==> src/rtl/os_array_sched.sv <==
// Tile scheduler for the output-stationary systolic array.
// Per tile: K operand-buffer reads, a diagonal clc wavefront aligned with each
// PE's first product, a flush long enough for the last product to land in the
// far corner PE, then a row-by-row drain over valid/ready.
module os_array_sched #(
  parameter int ROWS    = 4,
  parameter int COLS    = 4,
  parameter int K_W     = 16,
  parameter int RD_LAT  = 1,
  parameter int MAC_LAT = 2,
  localparam int DIAG   = ROWS + COLS - 1,
  localparam int ROW_W  = (ROWS > 1) ? $clog2(ROWS) : 1
) (
  input  logic             clk,
  input  logic             rst_n,
  input  logic             start,
  input  logic [K_W-1:0]   k_len,
  output logic             busy,
  output logic             done,
  output logic             err,
  output logic             buf_rd_en,
  output logic [K_W-1:0]   buf_rd_addr,
  output logic [DIAG-1:0]  clc_diag,
  output logic             out_valid,
  input  logic             out_ready,
  output logic [ROW_W-1:0] out_row_sel
);

  // Flush length: read latency + diagonal skew to the far corner + MAC latency.
  localparam int F_LEN = RD_LAT + ROWS + COLS - 2 + MAC_LAT;
  localparam int F_W   = $clog2(F_LEN + 1);
  // Taps of the clc delay line; tap t is high t cycles after the addr-0 read.
  localparam int TAP_N = RD_LAT + DIAG;

  typedef enum logic [1:0] {S_IDLE, S_FEED, S_FLUSH, S_DRAIN} state_t;

  state_t           r_state;
  state_t           w_next;
  logic [K_W-1:0]   r_k;
  logic [K_W-1:0]   r_addr;
  logic [F_W-1:0]   r_fcnt;
  logic [ROW_W-1:0] r_row;
  logic [TAP_N-2:0] r_clc_sr;
  logic             r_done;
  logic             r_err;

  logic             w_accept;
  logic             w_feed_last;
  logic             w_flush_last;
  logic             w_hs;
  logic             w_drain_last;
  logic             w_first;
  logic [TAP_N-1:0] w_taps;

  assign w_accept     = (r_state == S_IDLE) && start && (k_len != '0);
  // The address stops at K-1, so K = 2^K_W-1 never wraps the counter.
  assign w_feed_last  = (r_state == S_FEED) && (r_addr == r_k - K_W'(1));
  assign w_flush_last = (r_state == S_FLUSH) && (r_fcnt == F_W'(F_LEN - 1));
  assign w_hs         = (r_state == S_DRAIN) && out_ready;
  assign w_drain_last = w_hs && (r_row == ROW_W'(ROWS - 1));
  assign w_first      = (r_state == S_FEED) && (r_addr == '0);
  assign w_taps       = {r_clc_sr, w_first};

  // State register.
  always_ff @(posedge clk or negedge rst_n) begin
    // NOTE: sequential state uses non-blocking assignments so every register
    // samples pre-edge values regardless of block ordering.
    if (!rst_n) r_state <= S_IDLE;
    else        r_state <= w_next;
  end

  // Next-state logic for IDLE -> FEED -> FLUSH -> DRAIN -> IDLE.
  always_comb begin
    // NOTE: the default assignment first keeps this block free of inferred
    // latches on paths that do not change state.
    w_next = r_state;
    unique case (r_state)
      S_IDLE:  if (w_accept)     w_next = S_FEED;
      S_FEED:  if (w_feed_last)  w_next = S_FLUSH;
      S_FLUSH: if (w_flush_last) w_next = S_DRAIN;
      S_DRAIN: if (w_drain_last) w_next = S_IDLE;
      default:                   w_next = S_IDLE;
    endcase
  end

  // Tile length, read address, flush and drain-row counters.
  always_ff @(posedge clk or negedge rst_n) begin
    if (!rst_n) begin
      r_k    <= '0;
      r_addr <= '0;
      r_fcnt <= '0;
      r_row  <= '0;
    end else begin
      if (w_accept) r_k <= k_len;
      if (r_state == S_FEED) r_addr <= w_feed_last ? '0 : r_addr + K_W'(1);
      if (r_state == S_FLUSH) r_fcnt <= w_flush_last ? '0 : r_fcnt + F_W'(1);
      if (w_hs) r_row <= w_drain_last ? '0 : r_row + ROW_W'(1);
    end
  end

  // clc delay line: carries the addr-0 marker across RD_LAT plus the diagonal
  // skew; it keeps shifting through FLUSH so the far diagonals still fire.
  always_ff @(posedge clk or negedge rst_n) begin
    if (!rst_n) r_clc_sr <= '0;
    else        r_clc_sr <= {r_clc_sr[TAP_N-3:0], w_first};
  end

  // Single-cycle status pulses: err for a zero-length request, done after the
  // final row is taken.
  always_ff @(posedge clk or negedge rst_n) begin
    if (!rst_n) begin
      r_err  <= 1'b0;
      r_done <= 1'b0;
    end else begin
      r_err  <= (r_state == S_IDLE) && start && (k_len == '0);
      r_done <= w_drain_last;
    end
  end

  assign busy        = (r_state != S_IDLE);
  assign done        = r_done;
  assign err         = r_err;
  assign buf_rd_en   = (r_state == S_FEED);
  assign buf_rd_addr = (r_state == S_FEED) ? r_addr : '0;
  assign clc_diag    = w_taps[TAP_N-1:RD_LAT];
  assign out_valid   = (r_state == S_DRAIN);
  assign out_row_sel = r_row;

endmodule

==> config.mk <==
export PLATFORM = ihp-sg13g2
export DESIGN_NAME = os_array_sched
export DESIGN_NICKNAME = d
export VERILOG_FILES = /design/src/rtl/os_array_sched.sv
export SDC_FILE = /design/constraint.sdc
export NUM_CORES = 1
export LEC_CHECK = 0
export BUFFER_PORTS_ARGS = -buffer_cell sg13g2_buf_1
export CORE_UTILIZATION = 56
export DETAILED_ROUTE_END_ITERATION = 16
export PLACE_DENSITY = 0.86
export SLEW_MARGIN = 5
export SYNTH_ARGS = -nofsm -noshare
export SYNTH_HDL_FRONTEND = slang
export SYNTH_SLANG_ARGS = --single-unit
==> constraint.sdc <==
create_clock -name clk -period 2 [get_ports clk]
set_clock_uncertainty 0.15 [all_clocks]
set_input_delay 0.3 -clock clk [delete_from_list [all_inputs] [get_ports clk]]
set_output_delay 0.3 -clock clk [all_outputs]
set_load 0.01 [all_outputs]
==> results.yml, run 1 <==
run_status:
  status: "completed"
synth:
  seq_area_frac_synth_pct: 50.63
  synth_cell_types: 31
  syn_nets: 280
  yosys.area.top_type: "dfrbpq_1"
  synth-seq-cells: 49
  netlist.area_leader.share_pct: 50.63
  synth_area_um2: 4741
  ys.warnings.count: 1
  syn-instance-count: 260
  syn_avg_cell_area_um2: 18.23
  synth.top_cells.by_area: "dfrbpq_1 51%, mux2_1 6.9%, xnor2_1 6.4%, nor2_1 4.1%, xor2_1 4.0%"
critical_path:
  crit_required_ps: 1970
  arrival_ps: 1810
  reg2reg_depth: 7
  cp_max_fo: 8
  worstSetupEndpointType: "flop"
  startpoint_type: "flop"
  worstSetupPathType: "flop to flop"
place:
  placement.io_buffers: 49
  gp_congestion: 0.5118
  placed_cells_incl_taps: 322
  dp_hpwl_um: 7005
sta:
  rsz0062_at_grt: "false"
  setup_viol: 0
  drv_fanout: 0
  fmaxAchievable_mhz: 545.6
  slew_viol_final: 0
  period_share_pct: 91.65
  slew_headroom_pct: 89.10
  hold_viol_final: 0
  worst_pin_slew_ps: 273.3
  fin_tns_setup_ps: 0
  min_period_ps: 1833
  whs_ps: 55.95
routing:
  via_per_inst: 6.238
  drt_wl_total_um: 8844
  drc: 0
  wire_per_inst_um: 25.71
  drt_first_pass_iters: 4
  drt-initial-drc-count: 118
  vias: 2146
  ant_nets: 0
job:
  drv_cap: 0
finish:
  drive_gt1_share_pct: 5.523
  antenna_cells: 0
  multi_input_area_um2: 2223
  nets: 359
  regArea_um2: 2400
  final_cells: 344
  area_delta_synth_final_pct: 13.89
  n_fill_cell: 370
floorplan:
  start_util_pct: 59.48
  die_width_um: 127.0
  die_area_um2: 16130
  placementRows: 23
  io_pins: 50
  core_um2: 7971
  tap_cells: 0
  die_y_um: 127.0
worst_hold_path:
  min_path_cells: 0
  hold_class: "flop to flop"
global_routing:
  grt_util_all_layers_pct: 7.976
  antenna_found_initial: 0
  grt-ovfl-total: 0
  grt_max_degree: 9
  grt_pass1_wl_um: 14100
  grt_pass1_vias: 2114
power:
  power_leakage_nw: 190.0
  peakVddDrop_mv: 6.301
  powerDensity_nw_per_um2: 627.8
cts:
  root_buffer: "buf_4"
  htreeDepth: 3
  cts_made_buffers: 9
  clock_path_buffers: 2
  clk_latency_ps: 240
  clkTransAtPathRegs_ps: 50
  cts_tree: "built"
  cts.sinks: 49
  hold_buffers: 0
-- stage by stage --
stage                     utilization [%]  worst slack [ps]  area (µm²)  total power, W
after global routing                67.74             50.27        5400        0.003581
after global placement              65.06             204.6        5186        0.002940
after CTS                           67.18             59.69        5354        0.003379
after floorplan                         -             367.7        4741        0.002656
after detailed placement            65.06             88.66        5186        0.002993
final                               67.74             167.0        5400        0.003390
-- power breakdown --
group / internal, W / switching [W]
clock: 0.000176 / 0.000217
sequential: 0.00171 / 0.000261
combinational: 0.000529 / 0.000497
-- placed cells by master, fill, tap and decap left out, types with 7 or more instances in the layout --
cell	netlist	layout
nand4_1	12	12
nand2_1	9	9
buf_1	4	69
inv_1	12	19
dfrbpq_1	49	49
mux2_1	18	18
nor3_1	7	7
nor4_1	12	12
buf_4	0	10
and2_1	19	19
xor2_1	13	13
nor2_1	27	27
xnor2_1	21	21
nand3_1	10	10
-- path summary, 6_finish.rpt --
| check | start | endpoint | slack, ps |
|---|---|---|---|
| setup reg to reg | r_k[4]$_DFFE_PN0P_ | r_state[1]$_DFFE_PN0P_ | 170 |
| hold reg to reg | clc_diag[1]$_DFF_PN0_ | clc_diag[2]$_DFF_PN0_ | 60 |
| setup / recovery | r_k[4]$_DFFE_PN0P_ | r_state[1]$_DFFE_PN0P_ | 170 |
| hold / removal | clc_diag[1]$_DFF_PN0_ | clc_diag[2]$_DFF_PN0_ | 60 |
| max in group asynchronous | rst_n | r_addr[12]$_DFFE_PN0P_ | 980 |
| min in group asynchronous | rst_n | r_k[9]$_DFFE_PN0P_ | 280 |
-- cells in the mapped netlist --
| library cell | count |
|---|---|
| a21o_1 | 2 |
| a21oi_1 | 6 |
| a221oi_1 | 1 |
| a22oi_1 | 2 |
| and2_1 | 19 |
| and3_1 | 2 |
| and4_1 | 3 |
| buf_1 | 4 |
| buf_8 | 1 |
| dfrbpq_1 | 49 |
| inv_1 | 12 |
| mux2_1 | 18 |
| mux2_2 | 1 |
| nand2_1 | 9 |
| nand2b_1 | 4 |
| nand3_1 | 10 |
| nand3b_1 | 4 |
| nand4_1 | 12 |
| nor2_1 | 27 |
| nor2b_1 | 6 |
| nor3_1 | 7 |
| nor4_1 | 12 |
| nor4_2 | 3 |
| o21ai_1 | 5 |
| or2_1 | 1 |
| or3_1 | 1 |
| or3_2 | 1 |
| or4_1 | 3 |
| or4_2 | 1 |
| xnor2_1 | 21 |
| xor2_1 | 13 |
-- area by class of cell --
class	instances	share of cell area [%]
Timing Repair Buffer	73	10.05
Clock buffer	9	2.419
Inverter	12	1.210
Clock inverter	7	0.7056
Multi-Input combinational cell	194	41.16
Sequential cell	49	44.46
-- critical path, cell delays in order (launching register included) --
cell      delay (ps)
dfrbpq_1         260
nor4_2           270
nand3b_1         200
nor4_1           180
a221oi_1         100
nor4_2           250
buf_1            210
a21o_1           100
-- metal layers --
| metal | vias up | track usage (%) | routed length [µm] | part of all wire [%] |
|---|---|---|---|---|
| Metal1 | 1117 | - | - | - |
| Metal4 | 2 | 0.4122 | 276 | 3.1 |
| Metal3 | 52 | 11.36 | 3582 | 41 |
| Metal5 | - | 0 | 0 | 0 |
| Metal2 | 975 | 21.41 | 4984 | 56 |
-- sequential cells by signal (all words and copies together), names as in the netlist --
register	count
out_row_sel	2
done	1
r_fcnt	4
r_k	16
clc_diag	7
r_addr	16
r_state	2
err	1
-- repair_timing --
item | in CTS | in global routing
setup buffers | 0 | 6
gates resized for setup | 0 | 0
endpoints found under the setup margin | 0 | 9
-- cells by family (layout without fill, tap and decap cells) --
kind of cell	Yosys count	in the layout	share of synthesized area, %
AOI/OAI and AO/OA	16	16	3.405
muxes	19	19	7.310
and+or+nand+nor	125	125	25.76
buffers and inverters	17	101	2.488
DFF	49	49	50.63
xor gates and xnor gates	34	34	10.41
Note: power is estimated with default switching activity, not from simulation.
==> run 2: changes to the inputs <==
Clock period 2 ns to 1.7 ns, I/O delays scaled along.
==> run 2 against run 1 <==
The flow now finishes with violations (setup timing). Utilization rose by 2.5 points. Setup slack worse by 170 ps. Critical path depth rose by 2. Sequential share of layout area fell by 1.5 points. Power is 20% higher. Critical endpoint unchanged. Largest power group unchanged.
==> results.yml, run 2 (synthesized netlist as in run 1, its figures left out) <==
routing:
  drt_first_pass_iters: 4
  wl_metal2_um: 4928
  via_per_inst: 6.173
  drc: 0
  wire_per_inst_um: 25.25
  ant_nets: 0
  wl_metal3_um: 3588
  wl_metal4_um: 483
  drt-initial-drc-count: 203
  drt_wl_total_um: 9039
  vias: 2210
finish:
  multi_input_area_um2: 2268
  antenna_cells: 0
  n_fill_cell: 367
  regArea_um2: 2404
  drive_gt1_share_pct: 11.45
  area_delta_synth_final_pct: 18.18
  finalInstanceArea_um2: 5603
  final_common_cell: "buf_1"
  final_util_pct: 70.29
  most-common-layout-cells: "73 x buf_1, 47 x dfrbpq_1, 21 x xnor2_1"
  nets: 373
power:
  powerDensity_nw_per_um2: 728.8
  peakVddDrop_mv: 6.658
  power_leakage_nw: 178.9
  power.total_w: 0.004083
cts:
  hold_buffers: 0
  cts.sinks: 49
  cts_tree: "built"
  clkTransAtPathRegs_ps: 50
  htreeDepth: 3
  root_buffer: "buf_4"
  clock_path_buffers: 2
  cts_made_buffers: 9
  clk_latency_ps: 230
critical_path:
  worstSetupEndpointType: "flop"
  worstSetupPathType: "flop to flop"
  cp_max_fo: 5
  r2r-end: "r_state[1]$_DFFE_PN0P_"
  startpoint_type: "flop"
  slowest_stage: "nor4_2"
  cp-startpoint: "r_k[2]$_DFFE_PN0P_"
  crit_required_ps: 1670
  r2r_setup_slack_ps: -0.8
  cpPeakStageDelay_ps: 250
  reg2reg_depth: 9
  cp_cell_sequence: "nor4_2 -> buf_2 -> nand4_1 -> and4_1 -> nor3_1 -> nor4_2 -> buf_2 -> buf_2 -> a21o_1"
  cp-endpoint: "r_state[1]$_DFFE_PN0P_"
  crit_path_frequent_cell: "buf_2"
  r2r-start: "r_k[2]$_DFFE_PN0P_"
  arrival_ps: 1670
run_status:
  status: "complete, but fails checks"
  failed_checks: "setup timing"
sta:
  hold_viol_final: 0
  fin_tns_setup_ps: -0.7900
  min_period_ps: 1701
  worst_pin_slew_ps: 278.7
  slew_headroom_pct: 88.88
  slew_viol_final: 0
  fmaxAchievable_mhz: 588.0
  setup_viol: 1
  whs_ps: 55.77
  setup_slack_ps: -0.7900
  drv_fanout: 0
  period_share_pct: 100.0
  rsz0062_at_grt: "true"
job:
  drv_cap: 0
worst_hold_path:
  hold_class: "flop to flop"
global_routing:
  grt_pass1_wl_um: 13820
  grt_pass1_vias: 2190
  grt-ovfl-total: 0
  grt_max_degree: 9
  antenna_found_initial: 0
  grt_util_all_layers_pct: 7.676
place:
  dp_hpwl_um: 7027
  gp_congestion: 0.5180
  placed_cell_area_um2: 5276
  placement.io_buffers: 49
floorplan:
  start_util_pct: 59.48
  core_um2: 7971
  io_pins: 50
  placementRows: 23
  die_y_um: 127.0
  tap_cells: 0
  die_area_um2: 16130
  die_width_um: 127.0
run 2: cell type report:
cell class              instances  share of cell area (%)
flip-flops and latches         49                   42.91
inverters                      12                   1.166
clock inverters                 7                  0.6801
multi-input cells             194                   40.48
repair buffers                 87                   12.44
clock buffers                   9                   2.332
run 2: how the worst min path moves through the flow:
stage / to / slack, ps / depth (start not counted) / startpoint
floorplan: clc_diag[1]$_DFF_PN0_ / 70 / 0 / clc_diag[0]$_DFF_PN0_
global placement: clc_diag[2]$_DFF_PN0_ / 40 / 0 / clc_diag[1]$_DFF_PN0_
detailed placement: clc_diag[2]$_DFF_PN0_ / 40 / 0 / clc_diag[1]$_DFF_PN0_
CTS: clc_diag[2]$_DFF_PN0_ / 60 / 0 / clc_diag[1]$_DFF_PN0_
global route: r_k[8]$_DFFE_PN0P_ / 50 / 2 / k_len[8]
finish: clc_diag[5]$_DFF_PN0_ / 60 / 0 / clc_diag[4]$_DFF_PN0_
run 2: timing repair:
action / in CTS / in global routing
setup buffers: 0 / 10
endpoints found under the setup margin: 5 / 23
pin swaps: 0 / 12
gates resized for setup: 1 / 22
run 2: worst max-delay path: cells and delay by family, from the launching register on:
family / cells / cell delay (ps)
and+or+nand+nor: 5 / 790
buffers and inverters: 3 / 350
DFF: 1 / 200
AOI/OAI and AO/OA: 1 / 100
run 2: per-layer routing:
metal / GRT usage, % / part of all wire, %
Metal5: 0 / 0.44
Metal4: 0.5300 / 5.3
Metal3: 11.16 / 40
Metal2: 20.17 / 55
run 2: power breakdown:
| part | internal (W) | switching, W |
|---|---|---|
| clock | 0.000208 | 0.000255 |
| sequential | 0.00201 | 0.000239 |
| combinational | 0.000694 | 0.000673 |
| total | 0.00292 | 0.00117 |
run 2: per-stage QoR:
stage	std cells	setup slack (ps)
global placement	332	99.88
CTS	348	12.93
finish	358	-0.7900
detailed placement	332	-4.288
floorplan	260	67.66
global route	358	-112.1
==> run 3: changes to the inputs <==
Settings changed: CORE_MARGIN from default to 22, RECOVER_POWER from default to 100, SKIP_LAST_GASP from default to 1.
==> run 3 against run 2 <==
The run now ends clean. Utilization shrank 3.5 points. Setup slack gained 80 ps. Flip-flop and latch count is the same. Critical endpoint is now r_addr[5]$_DFFE_PN0P_. Largest cell class unchanged.
==> results.yml, run 3 (synthesized netlist as in run 1, its figures left out) <==
place:
  placed_cells_incl_taps: 334
  placement.io_buffers: 49
  placed_cell_area_um2: 5278
  gp_congestion: 0.4999
  dp_hpwl_um: 7195
finish:
  final_common_cell: "buf_1"
  most-common-layout-cells: "75 x buf_1, 44 x dfrbpq_1, 25 x nor2_1"
  nets: 370
  area_delta_synth_final_pct: 17.18
  drive_gt1_share_pct: 9.296
  finalInstanceArea_um2: 5556
  final_cells: 355
  antenna_cells: 0
floorplan:
  placementRows: 24
  start_util_pct: 57.00
  tap_cells: 0
  core_um2: 8317
  die_area_um2: 18500
  io_pins: 50
  die_width_um: 136.0
  die_y_um: 136.0
sta:
  setup_viol: 0
  slew_viol_final: 0
  worst_pin_slew_ps: 243.0
  slew_headroom_pct: 90.31
  fmaxAchievable_mhz: 616.9
  whs_ps: 60.21
  drv_fanout: 0
  rsz0062_at_grt: "true"
  min_period_ps: 1621
  hold_viol_final: 0
  period_share_pct: 95.35
run_status:
  status: "completed"
worst_hold_path:
  hold_class: "flop to flop"
  min_from: "clc_diag[4]$_DFF_PN0_"
power:
  power_frac_comb_pct: 32.9
  p_clk_share_pct: 11.3
  peakVddDrop_mv: 7.458
  power_frac_seq_pct: 55.8
  switching_share_pct: 28.72
  powerDensity_nw_per_um2: 734.5
  power_leakage_nw: 199.0
  p_int_w: 0.002909
  p_sw_w: 0.001172
critical_path:
  slowest_stage: "or4_2"
  cpPeakStageDelay_ps: 290
  arrival_ps: 1590
  cp_cell_sequence: "or4_2 -> o21ai_1 -> and4_1 -> nand4_1 -> nor4_2 -> buf_2 -> buf_8 -> nor2_2"
  worstSetupEndpointType: "flop"
  cp_top_family: "simple AND/OR/NAND/NOR gates"
  worstSetupPathType: "flop to flop"
  crit_required_ps: 1670
  cp_max_fo: 8
  startpoint_type: "flop"
  r2r-start: "r_k[3]$_DFFE_PN0P_"
  path_buf_inv: 2
  cp-startpoint: "r_k[3]$_DFFE_PN0P_"
cts:
  clkTransAtPathRegs_ps: 50
  clock_path_buffers: 2
  htreeDepth: 3
  cts.sinks: 49
  cts_tree: "built"
  root_buffer: "buf_4"
  cts_made_buffers: 9
  hold_buffers: 0
  clk_latency_ps: 230
job:
  drv_cap: 0
routing:
  drt_wl_total_um: 9069
  via_per_inst: 6.079
  wire_per_inst_um: 25.55
  drc: 0
  drt-initial-drc-count: 72
  ant_nets: 0
  drt_first_pass_iters: 4
  vias: 2158
global_routing:
  grt-ovfl-total: 0
  antenna_found_initial: 0
  grt_pass1_vias: 2123
  grt_pass1_wl_um: 14030
  grt_util_all_layers_pct: 6.985
  grt_max_degree: 9
-- run 3: worst paths after layout --
path,to,cells past startpoint,slack [ps]
worst max register to register,r_addr[5]$_DFFE_PN0P_,8,80
worst min-delay path,clc_diag[5]$_DFF_PN0_,0,60
max in group asynchronous,clc_diag[3]$_DFF_PN0_,3,700
min in group asynchronous,r_state[0]$_DFFE_PN0P_,1,190
worst max-delay path,r_addr[5]$_DFFE_PN0P_,8,80
worst min register to register,clc_diag[5]$_DFF_PN0_,0,60
-- run 3: power by group through the flow --
stage               combinational (W)  clock (W)  sequential (W)
floorplan                    0.000882          0         0.00224
global placement              0.00123          0         0.00227
detailed placement            0.00128          0         0.00228
CTS                           0.00129   0.000471         0.00226
global route                  0.00148   0.000510         0.00231
finish                        0.00134   0.000459         0.00228
-- run 3: repair_timing --
item | CTS | global route
pin swaps | 2 | 8
resized for setup | 4 | 15
setup buffers | 1 | 5
endpoints found under the setup margin | 12 | 23
-- run 3: area by class of cell --
type                       instances  area [µm²]
clock buffer                       9       130.6
clock inverter                     7       38.10
fill                             406        2762
inverter                          12       65.32
multi-input combinational        194        2252
sequential                        49        2410
timing repair buffer              84       660.4
-- run 3: through the flow --
| stage | power, W | utilization [%] | setup slack, ps | setup TNS [ps] |
|---|---|---|---|---|
| global route | 0.004299 | 66.80 | -11.59 | -32.70 |
| CTS | 0.004029 | 65.82 | 18.42 | 0 |
| global placement | 0.003502 | 63.29 | 120.7 | 0 |
| finish | 0.004081 | 66.80 | 79.09 | 0 |
| floorplan | 0.003125 | - | 67.66 | 0 |
| detailed placement | 0.003562 | 63.46 | -66.77 | -477.3 |
-- run 3: layer usage --
metal   share of wire [%]  wire (µm)  vias to the layer above  track usage, %
Metal5                  0          0                        -               0
Metal3                 38       3489                       56           9.603
Metal4                3.2        291                        0               0
Metal1                  -          -                     1135               -
Metal2                 58       5287                      967           19.66
